<file path="config.mk">
export PLATFORM = ihp-sg13g2
export DESIGN_NAME = dm_access_unit
export DESIGN_NICKNAME = d
export VERILOG_FILES = /design/src/rtl/dm_access_pkg.sv /design/src/rtl/dm_load_align.sv /design/src/rtl/dm_access_unit.sv
export SDC_FILE = /design/constraint.sdc
export NUM_CORES = 1
export LEC_CHECK = 0
export ABC_AREA = 1
export BUFFER_PORTS_ARGS = -buffer_cell sg13g2_buf_4
export CAP_MARGIN = 10
export CORE_MARGIN = 20
export CORE_UTILIZATION = 51
export DETAILED_ROUTE_END_ITERATION = 10
export GPL_ROUTABILITY_DRIVEN = 0
export PLACE_DENSITY = 0.78
export SKIP_LAST_GASP = 1
export SLEW_MARGIN = 20
export SYNTH_ARGS = -nofsm -noshare
export SYNTH_HDL_FRONTEND = slang
export SYNTH_SLANG_ARGS = --single-unit
</file>
<file path="constraint.sdc">
create_clock -name clk -period 1.8 [get_ports clk]
set_input_delay 0.45 -clock clk [delete_from_list [all_inputs] [get_ports clk]]
set_output_delay 0.45 -clock clk [all_outputs]
set_load 0.005 [all_outputs]
</file>
<file path="src/rtl/dm_access_pkg.sv">
// Shared encodings and helpers for the data-memory access unit.
package dm_access_pkg;

   localparam logic [1:0] SZ_BYTE    = 2'b00;
   localparam logic [1:0] SZ_HALF    = 2'b01;
   localparam logic [1:0] SZ_WORD    = 2'b10;
   localparam logic [1:0] SZ_ILLEGAL = 2'b11;

   typedef enum logic [1:0] {
      IDLE   = 2'd0,
      ACCESS = 2'd1,
      RESP   = 2'd2
   } state_e;

   localparam logic [3:0] BE_B0  = 4'b0001;
   localparam logic [3:0] BE_B1  = 4'b0010;
   localparam logic [3:0] BE_B2  = 4'b0100;
   localparam logic [3:0] BE_B3  = 4'b1000;
   localparam logic [3:0] BE_LO  = 4'b0011;
   localparam logic [3:0] BE_HI  = 4'b1100;
   localparam logic [3:0] BE_ALL = 4'b1111;

   function automatic logic [2:0] bytes_of(input logic [1:0] size);
      case (size)
         SZ_BYTE: bytes_of = 3'd1;
         SZ_HALF: bytes_of = 3'd2;
         SZ_WORD: bytes_of = 3'd4;
         default: bytes_of = 3'd0;
      endcase
   endfunction

endpackage

</file>
<file path="src/rtl/dm_load_align.sv">
// Load lane select and sign/zero extension to a 32-bit result.
module dm_load_align
   import dm_access_pkg::*;
(
   input  logic [31:0] word,
   input  logic [1:0]  off,
   input  logic [1:0]  size,
   input  logic        uns,
   output logic [31:0] data
);

   logic [7:0]  b;
   logic [15:0] h;

   assign b = word[{off, 3'b000} +: 8];
   assign h = off[1] ? word[31:16] : word[15:0];

   always_comb begin
      case (size)
         SZ_BYTE: data = {{24{b[7] & ~uns}}, b};
         SZ_HALF: data = {{16{h[15] & ~uns}}, h};
         default: data = word;
      endcase
   end

endmodule

</file>
<file path="src/rtl/dm_access_unit.sv">
// Data-memory initiator: one request at a time, misaligned accesses split
// into byte beats, load data extracted and extended on completion.
module dm_access_unit
   import dm_access_pkg::*;
#(
   parameter int ADDR_W = 12,
   parameter int DATA_W = 32
) (
   input  logic              clk,
   input  logic              rst,
   input  logic              req_valid,
   output logic              req_ready,
   input  logic              req_we,
   input  logic [1:0]        req_size,
   input  logic              req_unsigned,
   input  logic [ADDR_W-1:0] req_addr,
   input  logic [DATA_W-1:0] req_wdata,
   output logic              rsp_valid,
   output logic [DATA_W-1:0] rsp_rdata,
   output logic              rsp_err,
   output logic [ADDR_W-3:0] dm_addr,
   output logic [3:0]        dm_be,
   output logic [DATA_W-1:0] dm_din,
   output logic              dm_we,
   input  logic [DATA_W-1:0] dm_dout
);

   localparam int AW1 = ADDR_W + 1;

   state_e            state;
   logic              r_we;
   logic [1:0]        r_size;
   logic              r_uns;
   logic [ADDR_W-1:0] r_addr;
   logic [DATA_W-1:0] r_wdata;
   logic              r_mis;
   logic [1:0]        beat;
   logic [1:0]        last;
   logic [DATA_W-1:0] acc;

   logic              req_bad;
   logic              req_mis;
   logic [ADDR_W-1:0] a;
   logic [DATA_W-1:0] merged;
   logic [DATA_W-1:0] align_in;
   logic [1:0]        align_off;
   logic [DATA_W-1:0] ld_data;

   // addr + bytes - 1 > top-of-space, evaluated one bit wider to catch the carry
   assign req_bad = (req_size == SZ_ILLEGAL) ||
                    (({1'b0, req_addr} + AW1'(bytes_of(req_size))) > AW1'(1 << ADDR_W));
   assign req_mis = ((req_size == SZ_HALF) && req_addr[0]) ||
                    ((req_size == SZ_WORD) && (req_addr[1:0] != 2'b00));

   assign a = r_mis ? r_addr + ADDR_W'(beat) : r_addr;

   always_comb begin
      merged = acc;
      merged[{beat, 3'b000} +: 8] = dm_dout[{a[1:0], 3'b000} +: 8];
   end

   // Misaligned loads are already assembled right-aligned, so only extend them
   assign align_in  = r_mis ? merged : dm_dout;
   assign align_off = r_mis ? 2'b00 : r_addr[1:0];

   dm_load_align u_align (
      .word (align_in),
      .off  (align_off),
      .size (r_size),
      .uns  (r_uns),
      .data (ld_data)
   );

   assign req_ready = (state == IDLE);
   assign rsp_valid = (state == RESP);

   always_comb begin
      dm_addr = '0;
      dm_be   = '0;
      dm_din  = '0;
      dm_we   = 1'b0;
      if (state == ACCESS) begin
         dm_addr = a[ADDR_W-1:2];
         // A beat coinciding with reset is dropped rather than committed
         dm_we   = r_we & ~rst;
         if (!r_mis && r_size == SZ_WORD) begin
            dm_be  = BE_ALL;
            dm_din = r_wdata;
         end else if (!r_mis && r_size == SZ_HALF) begin
            dm_be        = a[1] ? BE_HI : BE_LO;
            dm_din[15:0] = r_wdata[15:0];
         end else begin
            dm_be       = BE_B0 << a[1:0];
            dm_din[7:0] = r_wdata[{beat, 3'b000} +: 8];
         end
      end
   end

   always_ff @(posedge clk) begin
      if (rst) begin
         state     <= IDLE;
         r_we      <= 1'b0;
         r_size    <= SZ_BYTE;
         r_uns     <= 1'b0;
         r_addr    <= '0;
         r_wdata   <= '0;
         r_mis     <= 1'b0;
         beat      <= '0;
         last      <= '0;
         acc       <= '0;
         rsp_rdata <= '0;
         rsp_err   <= 1'b0;
      end else begin
         case (state)
            IDLE: if (req_valid) begin
               r_we    <= req_we;
               r_size  <= req_size;
               r_uns   <= req_unsigned;
               r_addr  <= req_addr;
               r_wdata <= req_wdata;
               r_mis   <= req_mis;
               beat    <= '0;
               acc     <= '0;
               last    <= !req_mis ? 2'd0 : (req_size == SZ_WORD) ? 2'd3 : 2'd1;
               if (req_bad) begin
                  rsp_err   <= 1'b1;
                  rsp_rdata <= '0;
                  state     <= RESP;
               end else begin
                  state <= ACCESS;
               end
            end
            ACCESS: begin
               acc <= merged;
               if (beat == last) begin
                  rsp_err   <= 1'b0;
                  rsp_rdata <= r_we ? '0 : ld_data;
                  state     <= RESP;
               end else begin
                  beat <= beat + 2'd1;
               end
            end
            RESP:    state <= IDLE;
            default: state <= IDLE;
         endcase
      end
   end

endmodule

</file>
* Word-level counts from Yosys, hierarchy flattened
Index checks and enable logic that the tools add are counted.
Word-level totals: flip-flop bits (word level) 120, bits of input ports 83, output and inout bits 82, word-level logic and storage cells 95
Operators by class: $add $sub $neg 4, $lt $le $gt $ge 1, equal/unequal tests 12, shifts and indexed selects 6, mux-type cells 38, bitwise gates (word level) 5, reduce and logical (&&, ||, !) cells 17
Operator list (number):
- two-way mux 32 bit | 7
- case mux 32 bit (2 select lines) | 3
- variable part select 32 x 6 -> 8 bit | 3
- two-way mux 16 bit | 3
- bitwise mux 32 bit | 1
- variable shift 8 x 7 -> 32 bit, first input constant | 1
- variable part select 8 x 7 -> 32 bit | 1
- two-way mux 2 bit | 8
- two-way mux 4 bit | 4
- two-way mux 8 bit | 2
- adder 12 x 3 -> 13 bit | 1
- greater-than comparator 13 bit, second input constant | 1
- adder 12 x 2 -> 12 bit | 1
- two-way mux 12 bit | 1
- two-way mux 10 bit | 1
- case mux 3 bit (3 select lines) | 1
- equality test 2 bit, second input constant | 4
- case mux 2 bit (2 select lines) | 2
- negator 5 -> 7 bit | 1
- equality test 2 x 1 -> 1 bit, second input constant | 3
- logical NOT 2 bit | 3
- AND reduction 2 bit | 3
- logical AND 1 bit | 4
- two-way mux 1 bit | 4
- other kinds (13) | 20

* Logic depth before layout (Yosys ltp)
Gate-level depths: netlist of the first run.
depth after elaboration 12, depth in mapped cells 20, gate-level depth less buffers 16

* Hierarchy
From an unflattened synthesis of the first run, not the netlist that was laid out.
Unflattened totals: cells, all modules 1077, area total of the unflattened synthesis 13767.4 um2
By module, submodules not included:
- dm_access_unit | instances 1, cells an instance 938, area each 12483.0 um2, sequential area each 5829.7 um2
- dm_load_align | instances 1, cells an instance 139, area each 1284.3 um2, sequential area each 0.0 um2

* Least setup slack after synthesis of the first run
Ideal clock, no wire load.
kind register to output, start point register beat[1], end point output port dm_addr[9], data arrival time 1.380 ns, data required time 1.350 ns, slack -0.030 ns, stages on the path, launching flop included 18, buffers on the path 1, cells stage by stage dfrbpq_1 -> buf_16 -> xor2_1 -> nand2b_2 -> o21ai_1 -> nand2_1 -> nor2_1 -> inv_1 -> nor2_2 -> nand2_2 -> nor2_2 -> nand2_1 -> nor2_2 -> nand2_2 -> nor2_2 -> nand2_1 -> o21ai_1 -> a21oi_1
On the way: cells in the longest elaborated chain, start to end 3
RTL lines:
- start: declaration | RTL line dm_access_unit.sv:37 | logic [1:0] beat;
- start signal: assignment | RTL line dm_access_unit.sv:140 | beat <= beat + 2'd1;
- adder 12 x 2 -> 12 bit | RTL line dm_access_unit.sv:55 | assign a = r_mis ? r_addr + ADDR_W'(beat) : r_addr;
- two-way mux 12 bit | RTL line dm_access_unit.sv:55
- two-way mux 10 bit | RTL line dm_access_unit.sv:82 | if (state == ACCESS) begin
- end: declaration | RTL line dm_access_unit.sv:21 | output logic [ADDR_W-3:0] dm_addr,
Every way passes these cells.

* Worst setup path in the final report of the first run
start point register r_addr[1], end point output port dm_addr[1]
On the way: cells in the longest elaborated chain, start to end 3
RTL lines:
- start: declaration | RTL line dm_access_unit.sv:34 | logic [ADDR_W-1:0] r_addr;
- start signal: assignment | RTL line dm_access_unit.sv:119 | r_addr <= req_addr;
- adder 12 x 2 -> 12 bit | RTL line dm_access_unit.sv:55
- two-way mux 12 bit | RTL line dm_access_unit.sv:55
- two-way mux 10 bit | RTL line dm_access_unit.sv:82
Every way passes these cells.

==> metrics.yaml, run 1 <==
hold_class: "primary input to flip-flop"
arrival_ps: 1870
crit_buf_inv: 9
area_growth_pct: 55.5
setup_viol: 77
wl_um: 42400
cts_sinks: 119
die_x_um: 203
htree_levels: 5
num_io_pins: 165
slowest_delay_ps: 200
fill_cells: 950
status: "finished with violations"
drc: 0
drv_fanout: 1
final_nets: 1615
routedWlPerCell_um: 27.5
via_per_inst: 5.96
cts_made_buffers: 49
vias: 9171
worstSetupEndpointType: "primary output"
maxSlewViolCount: 0
seq_area_frac_synth: 0.431
yosysWarnings: 1
path_common_cell: "buf_1"
dr.pass1.iters: 4
cp-start-kind: "flip-flop"
powerDensity_mw_per_mm2: 439
std_cell_rows: 42
fmax_mhz: 431
setup_slack_ps: -519
switchingPower_w: 0.00207
clkLatencyLatePin_ps: 370
grt_pass1_wl_um: 57200
drv_cap: 0
path_clk_slew_ps: 20
cts_tree: "built"
cts-root-buf: "buf_8"
slowest_stage: "dfrbpq_2"
grt_pass1_vias: 8430
core_mm2: 0.0258
synth_cell_types: 31
comb_power_share: 0.176
cp.required_ps: 1350
timing.final.crit_period_ps: 2320
fin_util: 0.817
drive_above_1_share: 0.318
drt_iter0_markers: 824
dp_hpwl_um: 28500
yosysTopAreaCellShare: 0.431
rsz0062_at_grt: "true"
period_share: 1.29
seq_area_mm2: 0.00584
antenna_left: 0
leakage_nw: 502
crit_family: "buffers and inverters"
synth_area_leaders: "dfrbpq_1, nand2_1, a21oi_1, o21ai_1, nand3_1"
grt_max_degree: 17
dr_wl_metal4_um: 4240
syn_inst: 1019
port_buffers: 164
finClkSkew_ps: 8.22
syn_area_mm2: 0.0135
clk_path_buf_depth: 3
p_total_w: 0.00924
path_cells: "xor2_1, nand2b_2, o21ai_1, nand2_2, nor2_2, buf_1, buf_1, buf_1, buf_1, buf_1, buf_1, buf_1, buf_1, nor2_1, nor3_2, buf_4"
yosysTopAreaCell: "dfrbpq_1"
grt_usage: 0.121
wl_metal3_um: 17600
diodes: 0
metal2_length_um: 20500
swShare: 0.224
finalHoldViolations: 0
antenna_found_initial: 0
taps: 0
slew_headroom: 0.902
internal_power_w: 0.00716
p_seq_frac: 0.418
power.clock.fraction: 0.406
ys.flop_type: "dfrbpq_1"
die_area_mm2: 0.0412
synth.most_common_cell: "nand2_1"
die_h_um: 203
crit_type: "flip-flop to primary output"
cp_max_fo: 4
avgSynthCellArea_um2: 13.3
start_util: 0.525
multi_input_area_mm2: 0.00710
violations: "fanout limit, setup timing"
ys_ff_latch: 119
synthTopCellsByCount: "nand2_1, a21oi_1, dfrbpq_1"
peakVddDrop_uv: 20600
worst_pin_slew_ps: 245
grt_overflow: 0
path summary, 6_finish.rpt:
check | endpoint | slack [ps] | cells past startpoint | start
hold reg to reg | acc[8] | 310 | 2 | acc[8]
hold / removal | r_wdata[1] | 250 | 3 | req_wdata[1]
setup / recovery | dm_addr[1] | -520 | 16 | r_addr[1]
setup reg to reg | rsp_rdata[31] | -300 | 22 | r_addr[1]
flip-flops by register name (all words and copies together) (netlist names):
signal and flops:
acc 32, r_wdata 32, rsp_rdata 32, r_addr 12, beat 2, last 2, r_size 2, state 2
r_uns 1, r_we 1, rsp_err 1
placed cells by master, fill, tap and decap left out, drive strengths merged:
| cell type | count |
|---|---|
| a22oi | 24 |
| o21ai | 87 |
| buf | 466 |
| nand2 | 231 |
| xnor2 | 3 |
| nand2b | 22 |
| nor2 | 56 |
| nand4 | 4 |
| a21o | 9 |
| inv | 107 |
| a21oi | 168 |
| nor4 | 1 |
| or2 | 1 |
| nor3 | 33 |
| tiehi | 119 |
| nor2b | 1 |
| xor2 | 1 |
| a221oi | 1 |
| and2 | 6 |
| nand3 | 81 |
| dfrbpq | 119 |
through the flow:
step                std cells  area (um2)  hold slack (ps)  worst slack (ps)  setup TNS [ps]
floorplan                1137       14400              279              1.91               0
global placement         1401       17400              292             -38.5            -613
detailed placement       1402       17400              296             -94.2           -1930
CTS                      1503       19800              234              -395           -6170
global route             1540       21000              230              -677          -23320
finish                   1540       21000              249              -519          -14360
layout make-up:
cell class / instances / area share
Sequential cell: 119 / 0.278
Timing Repair Buffer: 416 / 0.242
Clock buffer: 50 / 0.0718
Tie cell: 119 / 0.0411
Clock inverter: 9 / 0.00233
Inverter: 98 / 0.0273
Multi-Input combinational cell: 729 / 0.337
layer usage:
| metal | global-route usage | vias to the layer above | share of wire |
|---|---|---|---|
| Metal4 | 0.00631 | 6 | 0.10 |
| Metal1 | - | 4401 | - |
| Metal5 | 0 | - | 0.00040 |
| Metal2 | 0.305 | 4205 | 0.48 |
| Metal3 | 0.184 | 559 | 0.42 |
power groups by stage:
stage | sequential [W] | combinational [W] | clock, W
2_1_floorplan | 0.00386 | 0.000709 | 0
3_5_place_dp | 0.00387 | 0.00118 | 0
3_3_place_gp | 0.00387 | 0.00117 | 0
5_1_grt | 0.00387 | 0.00174 | 0.00390
4_1_cts | 0.00385 | 0.00131 | 0.00374
6_report | 0.00386 | 0.00163 | 0.00375
cell families (layout without fill, tap and decap cells):
| kind of cell | count (synthesis) | after routing | synth area share |
|---|---|---|---|
| buffers and inverters | 170 | 573 | 0.0959 |
| AO/OA/AOI/OAI | 289 | 289 | 0.207 |
| other | 1 | 119 | 0.000537 |
| flip-flops | 119 | 119 | 0.431 |
| XOR/XNOR | 4 | 4 | 0.00429 |
| AND/OR/NAND/NOR | 436 | 436 | 0.261 |
repair_timing:
item	CTS	global route
setup buffers	45	43
hold endpoints to repair	0	0
hold buffers	0	0
resized for setup	104	164
setup endpoints to repair	75	104
pin swaps	18	52
worst register-to-register path: cells and delay by family, from the launching register on:
kind	cells	stage delay, ps
AO/OA/AOI/OAI	2	100
XOR/XNOR	1	150
buffers and inverters	7	610
flip-flops	1	200
AND/OR/NAND/NOR	12	910
No activity file was read; power rests on OpenSTA's default activity.
==> run 2: changes to the inputs <==
--- a/config.mk
+++ b/config.mk
@@ -9,10 +9,11 @@
 export BUFFER_PORTS_ARGS = -buffer_cell sg13g2_buf_4
 export CAP_MARGIN = 10
 export CORE_MARGIN = 20
-export CORE_UTILIZATION = 51
+export CORE_UTILIZATION = 57
 export DETAILED_ROUTE_END_ITERATION = 10
 export GPL_ROUTABILITY_DRIVEN = 0
-export PLACE_DENSITY = 0.78
+export HOLD_SLACK_MARGIN = 0.06
+export PLACE_DENSITY = 0.83
 export SKIP_LAST_GASP = 1
 export SLEW_MARGIN = 20
 export SYNTH_ARGS = -nofsm -noshare
==> constraint.sdc (replaced) <==
create_clock -name clk -period 2.6 [get_ports clk]
set_input_delay 0.65 -clock clk [delete_from_list [all_inputs] [get_ports clk]]
set_output_delay 0.65 -clock clk [all_outputs]
set_load 0.005 [all_outputs]
==> run 2 against run 1 <==
  * The run ends with fanout limit unresolved
  * Utilization shrank 2.0 points
  * Die area shrank 8.5%
  * Via count shrank 9.7%
  * Clock skew is 3.2 ps lower
  * Worst hold slack better by 56 ps
  * Clock-buffer cell count is 1 lower
  * Cell count decreased by 8.6%
  * Global-route usage is 0.64 points higher
  * Sequential power decreased by 31%
  * Combinational power fell by 51%
  * Total power shrank 35%
  * Largest cell class unchanged
  * Largest power group unchanged
==> metrics.yaml, run 2 (synthesis gave the netlist of run 1 again) <==
taps: 0  # unchanged
area_growth_pct: 36.7  # was 55.5%
dr_wl_metal4_um: 2760  # was 4240 um
port_buffers: 164  # unchanged
vias: 8278  # was 9,171
place_area_mm2: 0.0168  # was 0.0174 mm2
num_io_pins: 165  # unchanged
antenna_found_initial: 0  # unchanged
clkLatencyLatePin_ps: 370  # about the same
slowest_delay_ps: 190  # was 200 ps
hold_ws_ps: 305  # was 249 ps
die_area_mm2: 0.0377  # was 0.0412 mm2
grt_pass1_wl_um: 54200  # was 57,200 um
crit_family: "simple AND/OR/NAND/NOR gates"  # was buffers and inverters
cts_tree: "built"  # unchanged
cts_sinks: 119  # unchanged
leakage_nw: 433  # was 502 nW
htree_levels: 5  # unchanged
status: "finished with violations"  # unchanged
antenna_left: 0  # unchanged
path_cells: "buf_1, inv_4, o21ai_1, nand2_2, nor2_2, inv_2, nor2_2, nand2_2, nor2_2, nand2_2, nor2_2, nand2_2, nor2_2, nand2_2, o21ai_1, a21oi_1, buf_4"  # was xor2_1, nand2b_2, o21ai_1, nand2_2, nor2_2, buf_1, buf_1, buf_1, buf_1, buf_1, buf_1, buf_1, buf_1, nor2_1, nor3_2, buf_4
hold_buffers: 0  # unchanged
dr.pass1.iters: 5  # was 4
drt_iter0_markers: 590  # was 824
drv_fanout: 1  # unchanged
grt_max_degree: 17  # unchanged
seq_area_mm2: 0.00584  # about the same
worstSetupEndpointType: "primary output"  # unchanged
maxSlewViolCount: 0  # unchanged
via_per_inst: 5.88  # was 5.96
rsz0062_at_grt: "true"  # unchanged
fill_cells: 1013  # was 950
cp_max_fo: 4  # unchanged
setup_viol: 0  # was 77
drc: 0  # unchanged
diodes: 0  # unchanged
slowest_stage: "dfrbpq_2"  # unchanged
fin_area_mm2: 0.0185  # was 0.0210 mm2
violations: "fanout limit"  # was fanout limit, setup timing
final_cells: 1408  # was 1,540
die_x_um: 194  # was 203 um
cp.required_ps: 1950  # was 1350 ps
die_h_um: 194  # was 203 um
final_nets: 1484  # was 1,615
slew_headroom: 0.857  # was 0.902
fmax_mhz: 386
arrival_ps: 1940  # was 1870 ps
cts_made_buffers: 49  # unchanged
wl_um: 35600  # was 42,400 um
metal2_length_um: 17200  # was 20,500 um
final_cell_mix: "nand2_1, buf_4, a21oi_1, tiehi, buf_1"  # was buf_1, nand2_1, buf_4, tiehi, dfrbpq_1
core_mm2: 0.0232  # was 0.0258 mm2
multi_input_area_mm2: 0.00642  # was 0.00710 mm2
worst_pin_slew_ps: 359  # was 245 ps
hold_class: "flip-flop to flip-flop"  # was primary input to flip-flop
timing.final.crit_period_ps: 2590
grt_overflow: 0  # unchanged
routedWlPerCell_um: 25.3  # was 27.5 um
wl_metal3_um: 15700  # was 17,600 um
start_util: 0.582  # was 0.525
dp_hpwl_um: 27800  # was 28,500 um
finalHoldViolations: 0  # unchanged
std_cell_rows: 40  # was 42
crit_buf_inv: 4  # was 9
path_clk_slew_ps: 20  # about the same
cp-start-kind: "flip-flop"  # unchanged
finClkSkew_ps: 5.00  # was 8.22 ps
cts-root-buf: "buf_8"  # unchanged
dp.cells: 1332  # was 1,402
p_total_w: 0.00603  # was 0.00924 W
layout_commonest_cell: "nand2_1"  # was buf_1
grt_pass1_vias: 7923  # was 8,430
clk_path_buf_depth: 3  # unchanged
powerDensity_mw_per_mm2: 326  # was 439 mW/mm2
period_share: 0.998
reg_top3: "acc (32), r_wdata (32), rsp_rdata (32)"  # unchanged
drive_above_1_share: 0.195  # was 0.318
drv_cap: 0  # unchanged
peakVddDrop_uv: 13100  # was 20,600 uV
grt_usage: 0.127  # was 0.121
tns_ps: 0  # was -14,360 ps
crit_type: "flip-flop to primary output"  # unchanged
[run 2: changes by cell type in the layout (fill, tap and decap cells not counted), moves of 40 or more]
cell / delta
a21oi_1: +46
a21oi_2: -46
buf_1: -64
buf_8: -40
nand2_1: +47
nand2_2: -47
[run 2: per-layer routing]
metal	track usage	vias up	share of wire
Metal5	0	-	0.0014
Metal4	0.00670	9	0.078
Metal3	0.196	425	0.44
Metal2	0.319	3709	0.48
Metal1	-	4135	-
[run 2: path summary, 6_finish.rpt]
check                 start             to  slack [ps]  depth (start not counted)
hold / removal      acc[12]        acc[12]         300                          2
setup reg to reg    last[0]  rsp_rdata[24]         380                         16
hold reg to reg     acc[12]        acc[12]         300                          2
setup / recovery  r_addr[1]     dm_addr[9]           6                         17
[run 2: timing repair]
action                                 CTS  global route
setup buffers                           15             6
gates cloned                             0             0
endpoints found under the hold margin    0             0
setup endpoints to repair                4             6
resized for setup                        4             9
pin swaps                                1             9
[run 2: where the power goes]
part | switching, W | internal [W]
logic | 0.000500 | 0.000291
clock network | 0.000737 | 0.00183
registers | 0.0000443 | 0.00262
total | 0.00128 | 0.00474
[run 2: tightest hold or removal path, cell delays in order (launching register included)]
cell and delay (ps):
dfrbpq_1 170, nand2_1 40, a21oi_1 50
[run 2: stage by stage]
stage	utilization	setup WS [ps]
after floorplan	-	570
after global placement	0.722	341
after detailed placement	0.722	235
after CTS	0.794	2.89
after global routing	0.796	-147
final	0.796	6.13
[run 2: final cells by class]
type	count	area share
clock inverter	9	0.00265
multi-input combinational	729	0.347
tie	119	0.0467
inverter	98	0.0298
timing repair buffer	285	0.177
clock buffer	49	0.0813
sequential	119	0.315
